**config.mk**
```make
export PLATFORM = ihp-sg13g2
export DESIGN_NAME = loom_clk_ctrl
export DESIGN_NICKNAME = d
export VERILOG_FILES = /design/src/rtl/loom_clk_ctrl_pkg.sv /design/src/rtl/loom_clk_ctrl.sv
export SDC_FILE = /design/constraint.sdc
export NUM_CORES = 1
export LEC_CHECK = 0
export ABC_CLOCK_PERIOD_IN_PS = 1700
export BUFFER_PORTS_ARGS = -buffer_cell sg13g2_buf_2
export CORE_MARGIN = 25
export CORE_UTILIZATION = 45
export CTS_BUF_LIST = sg13g2_buf_8
export DETAILED_ROUTE_END_ITERATION = 8
export PLACE_DENSITY = 0.76
export SLEW_MARGIN = 20
export SYNTH_ARGS = -nofsm -noshare
export SYNTH_HDL_FRONTEND = slang
export SYNTH_SLANG_ARGS = --single-unit
export TNS_END_PERCENT = 1
```
**constraint.sdc**
```tcl
create_clock -name clk_i -period 1.7 [get_ports clk_i]
set_clock_uncertainty 0.15 [all_clocks]
set_input_delay 0.34 -clock clk_i [delete_from_list [all_inputs] [get_ports clk_i]]
set_output_delay 0.34 -clock clk_i [all_outputs]
set_load 0.05 [all_outputs]
```
**src/rtl/loom_clk_ctrl_pkg.sv**
```systemverilog
// Shared types and default widths for the loom run-control sequencer.
package loom_clk_ctrl_pkg;

    localparam int unsigned STEP_W_DEF = 32;
    localparam int unsigned CNT_W_DEF  = 64;

    typedef enum logic [1:0] {
        ST_STOPPED  = 2'd0,
        ST_RUNNING  = 2'd1,
        ST_STEPPING = 2'd2
    } clk_state_e;

    typedef enum logic [1:0] {
        RSN_NONE       = 2'd0,
        RSN_HOST       = 2'd1,
        RSN_STEP_DONE  = 2'd2,
        RSN_BREAKPOINT = 2'd3
    } stop_reason_e;

endpackage

```
**src/rtl/loom_clk_ctrl.sv**
```systemverilog
// Run-control sequencer producing the registered clock enable for loom_clk_gate.
// Optional enabled-cycle counter built when LOOM_CLK_CTRL_CYCLE_CNT_EN is defined.
module loom_clk_ctrl
    import loom_clk_ctrl_pkg::*;
#(
    parameter int unsigned StepW    = STEP_W_DEF,
    parameter int unsigned CntW     = CNT_W_DEF,
    parameter bit          ResetRun = 1'b1
) (
    input  logic             clk_i,
    input  logic             rst_ni,
    input  logic             run_req_i,
    input  logic             stop_req_i,
    input  logic             step_req_i,
    input  logic [StepW-1:0] step_count_i,
    input  logic             bp_hit_i,
    input  logic             cnt_clr_i,
    output logic             ce_o,
    output logic [1:0]       state_o,
    output logic [1:0]       stop_reason_o,
    output logic [StepW-1:0] step_rem_o,
    output logic             done_o,
    output logic             req_err_o,
    output logic [CntW-1:0]  cycle_count_o
);

    localparam clk_state_e RST_STATE = ResetRun ? ST_RUNNING : ST_STOPPED;

    clk_state_e   state_q, state_d;
    stop_reason_e reason_q, reason_d;
    logic [StepW-1:0] rem_q, rem_d;
    logic ce_q, ce_d;
    logic done_q, done_d;
    logic err_q, err_d;

    always_comb begin
        state_d  = state_q;
        reason_d = reason_q;
        rem_d    = rem_q;
        done_d   = 1'b0;
        err_d    = 1'b0;
        unique case (state_q)
            ST_STOPPED: begin
                // A pending bp/stop still outranks lower requests even though it does nothing here.
                if (!(bp_hit_i || stop_req_i)) begin
                    if (step_req_i) begin
                        if (step_count_i != '0) begin
                            state_d  = ST_STEPPING;
                            rem_d    = step_count_i;
                            reason_d = RSN_NONE;
                        end else begin
                            done_d   = 1'b1;
                            reason_d = RSN_STEP_DONE;
                        end
                    end else if (run_req_i) begin
                        state_d  = ST_RUNNING;
                        reason_d = RSN_NONE;
                    end
                end
            end
            ST_RUNNING: begin
                if (bp_hit_i) begin
                    state_d  = ST_STOPPED;
                    reason_d = RSN_BREAKPOINT;
                    done_d   = 1'b1;
                end else if (stop_req_i) begin
                    state_d  = ST_STOPPED;
                    reason_d = RSN_HOST;
                    done_d   = 1'b1;
                end else if (step_req_i) begin
                    err_d = 1'b1;
                end
            end
            ST_STEPPING: begin
                if (bp_hit_i || stop_req_i) begin
                    state_d  = ST_STOPPED;
                    reason_d = bp_hit_i ? RSN_BREAKPOINT : RSN_HOST;
                    rem_d    = '0;
                    done_d   = 1'b1;
                end else begin
                    err_d = step_req_i || run_req_i;
                    rem_d = rem_q - StepW'(1);
                    if (rem_q == StepW'(1)) begin
                        state_d  = ST_STOPPED;
                        reason_d = RSN_STEP_DONE;
                        done_d   = 1'b1;
                    end
                end
            end
            default: state_d = ST_STOPPED;
        endcase
        ce_d = (state_d != ST_STOPPED);
    end

    always_ff @(posedge clk_i or negedge rst_ni) begin
        if (!rst_ni) begin
            state_q  <= RST_STATE;
            reason_q <= RSN_NONE;
            rem_q    <= '0;
            ce_q     <= ResetRun;
            done_q   <= 1'b0;
            err_q    <= 1'b0;
        end else begin
            state_q  <= state_d;
            reason_q <= reason_d;
            rem_q    <= rem_d;
            ce_q     <= ce_d;
            done_q   <= done_d;
            err_q    <= err_d;
        end
    end

`ifdef LOOM_CLK_CTRL_CYCLE_CNT_EN
    logic [CntW-1:0] cnt_q, cnt_d;

    always_comb begin
        cnt_d = cnt_q;
        if (cnt_clr_i) begin
            cnt_d = '0;
        end else if (ce_q) begin
            cnt_d = cnt_q + CntW'(1);
        end
    end

    always_ff @(posedge clk_i or negedge rst_ni) begin
        if (!rst_ni) begin
            cnt_q <= '0;
        end else begin
            cnt_q <= cnt_d;
        end
    end

    assign cycle_count_o = cnt_q;
`else
    logic unused_cnt_clr;
    assign unused_cnt_clr = cnt_clr_i;
    assign cycle_count_o  = '0;
`endif

    assign ce_o          = ce_q;
    assign state_o       = state_q;
    assign stop_reason_o = reason_q;
    assign step_rem_o    = rem_q;
    assign done_o        = done_q;
    assign req_err_o     = err_q;

endmodule

```
==> results of run 1 <==
## synth_stat cells
cell type	number	area, µm²
mux2_1	3	54.4
xnor2_1	2	29.0
nor2_2	1	10.9
nand4_1	5	54.4
nand3_1	10	90.7
nand2b_1	4	36.3
nor2b_1	7	63.5
nor4_1	15	163
a21o_1	5	63.5
a21oi_1	20	181
nor3_2	1	16.3
buf_8	1	23.6
a22oi_1	24	260
nor2_1	30	218
xor2_1	2	29.0
buf_1	78	566
nand3b_1	2	25.4
inv_1	9	49.0
or2_1	3	27.2
or4_1	1	14.5
dfrbpq_1	39	1910
nor4_2	4	87.1
o21ai_1	49	445
and2_1	6	54.4
nand2_1	30	218
tielo	1	7.26
nor3_1	7	63.5
## final cells by class
type / count / area share, %
Multi-Input combinational cell: 231 / 36.5
Clock inverter: 1 / 0.0889
Clock buffer: 9 / 3.47
Tie cell: 64 / 7.59
Sequential cell: 39 / 31.2
Timing Repair Buffer: 139 / 20.4
Inverter: 9 / 0.800
## power breakdown
group          switching, mW  internal [mW]
Clock                  0.247          0.390
Combinational          0.720          0.286
Sequential             0.101           1.45
## per-layer routing
layer / share of wire, % / GRT usage [%] / up-vias / wire length [µm]
Metal5: 0.0075 / 0 / - / 1
Metal4: 3.0 / 0.0577 / 2 / 403
Metal3: 45 / 12.1 / 94 / 5940
Metal2: 52 / 18.9 / 1203 / 6990
Metal1: - / - / 1431 / -
## flip-flops by register name, summed over array words and instances, names as in the netlist
signal and flops:
step_rem_o 32, state_o 2, stop_reason_o 2, ce_o 1, done_o 1, req_err_o 1
## worst max-delay path, delay by kind of cell, from the launching register on
family,cells,cell delay [ns]
AO/OA/AOI/OAI,3,0.27
flip-flops,1,0.21
AND/OR/NAND/NOR,3,0.69
buffers and inverters,1,0.15
## worst paths after layout
path / endpoint / slack [ns] / cells after the start
setup / recovery: step_rem_o[19]$_DFFE_PN0P_ / 0.11 / 7
hold / removal: step_rem_o[19]$_DFFE_PN0P_ / 0.15 / 2
setup reg to reg: step_rem_o[19]$_DFFE_PN0P_ / 0.11 / 7
hold reg to reg: step_rem_o[19]$_DFFE_PN0P_ / 0.15 / 2
max in group asynchronous: step_rem_o[24]$_DFFE_PN0P_ / 0.83 / 2
min in group asynchronous: step_rem_o[14]$_DFFE_PN0P_ / 0.26 / 1
## metrics by stage
stage | util, % | area, µm² | hold slack, ns | worst slack (ns) | TNS (ns)
2_1_floorplan | - | 5220 | 0.275 | 0.0280 | 0
3_3_place_gp | 58.5 | 5880 | 0.148 | -0.0816 | -1.37
3_5_place_dp | 58.5 | 5880 | 0.151 | -0.146 | -3.37
4_1_cts | 60.7 | 6100 | 0.159 | 0.0241 | 0
5_1_grt | 60.9 | 6120 | 0.180 | 0.00506 | 0
6_report | 60.9 | 6120 | 0.154 | 0.113 | 0
## timing repair
action	in CTS	in global routing
gates resized for setup	0	3
endpoints found under the setup margin	0	28
setup buffers	0	0
hold endpoints to repair	0	0
## cell families (layout without fill, tap and decap cells)
kind of cell / after synthesis / count (layout) / share of synthesized area, %
compound gates: 98 / 98 / 19.9
mux: 3 / 3 / 1.14
simple gates: 126 / 126 / 24.0
xor+xnor: 4 / 4 / 1.22
other cells: 1 / 64 / 0.152
flops: 39 / 39 / 40.1
buf+inv: 88 / 158 / 13.4
==> metrics.csv, run 1 <==
metric,value,unit
crit_arrival,1.49,ns
tightest_slew,0.316,ns
status,completed,
crit_slowest_cell,nor4_2,
path_cells,nor4_2 -> buf_1 -> nand4_1 -> nor4_2 -> a21oi_1 -> o21ai_1 -> o21ai_1,
grt_first_pass_wirelength,19700,µm
grt_pass1_vias,2773,
ys_types,27,
dp_cells,482,
area_growth,28.6,%
gp_congestion,0.563,
cts-buffers-inserted,9,
clock-sinks,39,
start_util,47.4,%
drive_above_1_share,21.1,%
finalCriticalPeriod,1.59,ns
ys_seq_elements,39,
die_h,153,µm
worstSetupPathType,flop to flop,
cts_root_buffer,buf_8,
final_cells,492,
worstHoldPathType,flop to flop,
clock_path_buffers,2,
final_cell_mix,"79 x buf_2, 64 x tielo, 53 x buf_1",
p_total,3.19,mW
drc_errors,0,
first_pass_iters,4,
synth_cells,359,
cts_tree,built,
final_hold_viol_count,0,
drv_fanout,0,
multi_input_area,2230,µm²
netlist_area,4760,µm²
min_period_over_period,93.4,%
clock.fmax,630,MHz
path_clk_slew,0.03,ns
required,1.60,ns
fill_cells,575,
die_x,153,µm
crit_start,step_rem_o[6]$_DFFE_PN0P_,
drt.antenna.violating_nets,0,
core-area,10000,µm²
r2r_start,step_rem_o[6]$_DFFE_PN0P_,
slew_viol_final,0,
port_buffers,76,
cts_htree_levels,3,
hold_buffers,0,
drv_cap,0,
relSlewSlack,87.4,%
dieArea,23400,µm²
crit_path_end_kind,flop,
min-delay-start,step_rem_o[19]$_DFFE_PN0P_,
power.density,521,nW/µm²
synth_warnings,1,
vias,2730,
vias_per_cell,5.55,
rsz0062_at_grt,false,
synth-seq-area-share,40.1,%
drt_iter0_markers,182,
max_stage_delay,0.27,ns
n_tap_cell,0,
setup_viol,0,
vdd_ir_drop_max,0.00502,V
final_common_cell,buf_2,
finalWirelength,13300,µm
grt_use_total,7.56,%
boundaryPins,142,
layout.area.seq,1910,µm²
hpwl,11300,µm
overflow,0,
std_cell_rows,26,
grt_start_max_net_pins,9,
avgSynthCellArea,13.3,µm²
finalNetCount,532,
antenna_found_initial,0,
crit_fanout,5,
wl_per_cell,27.1,µm
p_leak,273,nW
num_antenna_cells,0,
clock_latency,0.17,ns
worst_setup_path_start_kind,flop,
(Power assumes the default switching activity.)
==> inputs of run 2 (changes only) <==
REMOVE_ABC_BUFFERS = 1   (was unset)
==> metrics.csv, run 2 (synthesis results as in run 1) <==
metric,value,unit
worstSetupPathType,input pin to flop,
die_x,153,µm
clock-sinks,39,
netSwitchingFraction,33.2,%
hold_path_end,stop_reason_o[0]$_DFFE_PN0P_,
num_antenna_cells,0,
boundaryPins,142,
ff2ff_path_depth,6,
dieArea,23400,µm²
overflow,0,
r2r_slack,0.13,ns
largest_reg_flops,32,
core-area,10000,µm²
p_leak,276,nW
path_cells,buf_2 -> nor4_1 -> nand2_1 -> or4_1 -> a21oi_1 -> buf_2 -> buf_8 -> o21ai_1 -> o21ai_1,
die_h,153,µm
r2r_start,step_rem_o[5]$_DFFE_PN0P_,
worstHoldPathType,flop to flop,
finalNetCount,533,
power_frac_comb,30.5,%
drv_cap,0,
crit_arrival,1.50,ns
port_buffers,76,
power.density,521,nW/µm²
final_hold_viol_count,0,
vias_per_cell,5.57,
relSlewSlack,87.5,%
setup_viol,0,
switchingPower,1.05,mW
clock_path_buffers,2,
min-delay-start,stop_reason_o[0]$_DFFE_PN0P_,
tightest_slew,0.313,ns
hold_depth,1,
vias,2744,
std_cell_rows,26,
grt_start_max_net_pins,9,
clock_latency,0.17,ns
wl_per_cell,27.0,µm
grt_pass1_vias,2716,
pre_cts_ws,-0.0530,ns
dp_cells,481,
fin_ws,0.0890,ns
crit_slowest_cell,nor4_1,
clock.fmax,621,MHz
hpwl,11400,µm
status,completed,
drt.antenna.violating_nets,0,
slew_viol_final,0,
drive_above_1_share,21.1,%
max_stage_delay,0.24,ns
drt_iter0_markers,188,
cts-buffers-inserted,9,
internal_power,2.11,mW
path_clk_slew,0.03,ns
rsz0062_at_grt,false,
finalCriticalPeriod,1.61,ns
final_cell_mix,"84 x buf_2, 64 x tielo, 51 x buf_1",
grt_use_total,7.48,%
drv_fanout,0,
cts_htree_levels,3,
min_period_over_period,94.8,%
drc_errors,0,
area_growth,27.5,%
grt_first_pass_wirelength,19500,µm
final_cells,493,
seqPwrFrac,49.7,%
cts_tree,built,
n_tap_cell,0,
fin_tns_setup,0,ns
crit_path_end_kind,flop,
vdd_ir_drop_max,0.00727,V
pwr-share-clk,19.8,%
crit_fanout,8,
first_pass_iters,4,
p_total,3.16,mW
final_common_cell,buf_2,
gp_congestion,0.537,
start_util,47.4,%
finalWirelength,13300,µm
required,1.59,ns
cts_root_buffer,buf_8,
fin_worst_hold_slack,0.157,ns
r2r_end,stop_reason_o[1]$_DFFE_PN0P_,
worst_setup_path_start_kind,input pin,
antenna_found_initial,0,
-- run 2: cell types whose count changed in the layout (fill, tap and decap cells not counted) --
cell     before  now
a21oi_1      19   20
a21oi_2       1    0
buf_1        53   51
buf_2        79   84
buf_4         2    3
buf_8        14   11
nor4_1       13   15
nor4_2        6    4
-- run 2: worst max path at each step --
| stage | to | start |
|---|---|---|
| 6_report | step_rem_o[28]$_DFFE_PN0P_ | step_count_i[17] |
| 5_1_grt | step_rem_o[16]$_DFFE_PN0P_ | step_count_i[17] |
| 4_1_cts | step_rem_o[31]$_DFFE_PN0P_ | step_rem_o[0]$_DFFE_PN0P_ |
| 3_5_place_dp | step_rem_o[28]$_DFFE_PN0P_ | step_count_i[17] |
| 3_3_place_gp | step_rem_o[29]$_DFFE_PN0P_ | step_count_i[25] |
| 2_1_floorplan | step_rem_o[11]$_DFFE_PN0P_ | step_count_i[5] |
-- run 2: per-stage QoR --
step | area [µm²] | utilization [%]
3_3_place_gp | 5840 | 58.1
3_5_place_dp | 5840 | 58.1
5_1_grt | 6070 | 60.4
2_1_floorplan | 4630 | -
6_report | 6070 | 60.4
4_1_cts | 6050 | 60.3
-- run 2: final cells by class --
cell class	count	area (µm²)
clock buffer	9	212
clock inverter	1	5.44
fill	577	3980
inverter	9	49.0
multi-input combinational	231	2210
sequential	39	1910
tie	64	464
timing repair buffer	140	1220
-- run 2: repair_timing --
action / CTS / global route
gates resized for setup: 0 / 0
setup buffers: 0 / 2
hold buffers: 0 / 0
setup endpoints to repair: 0 / 7
-- run 2: critical path, delay by kind of cell --
family | cells | cell delay, ns
and+or+nand+nor | 3 | 0.57
buffers and inverters | 3 | 0.34
AOI/OAI and AO/OA | 3 | 0.24
-- run 2: per-layer routing --
layer / routed length (µm) / GRT usage [%] / part of all wire, % / up-vias
Metal1: - / - / - / 1437
Metal5: 0 / 0 / 0 / -
Metal3: 5620 / 11.5 / 42 / 69
Metal2: 7300 / 19.2 / 55 / 1238
Metal4: 414 / 0.0962 / 3.1 / 0
-- run 2: power groups by stage --
| stage | clock (mW) | combinational [mW] | sequential (mW) |
|---|---|---|---|
| floorplan | 0 | 0.397 | 1.82 |
| global placement | 0 | 0.941 | 1.57 |
| detailed placement | 0 | 0.958 | 1.58 |
| CTS | 0.642 | 0.960 | 1.57 |
| global route | 0.685 | 1.03 | 1.59 |
| finish | 0.627 | 0.966 | 1.57 |
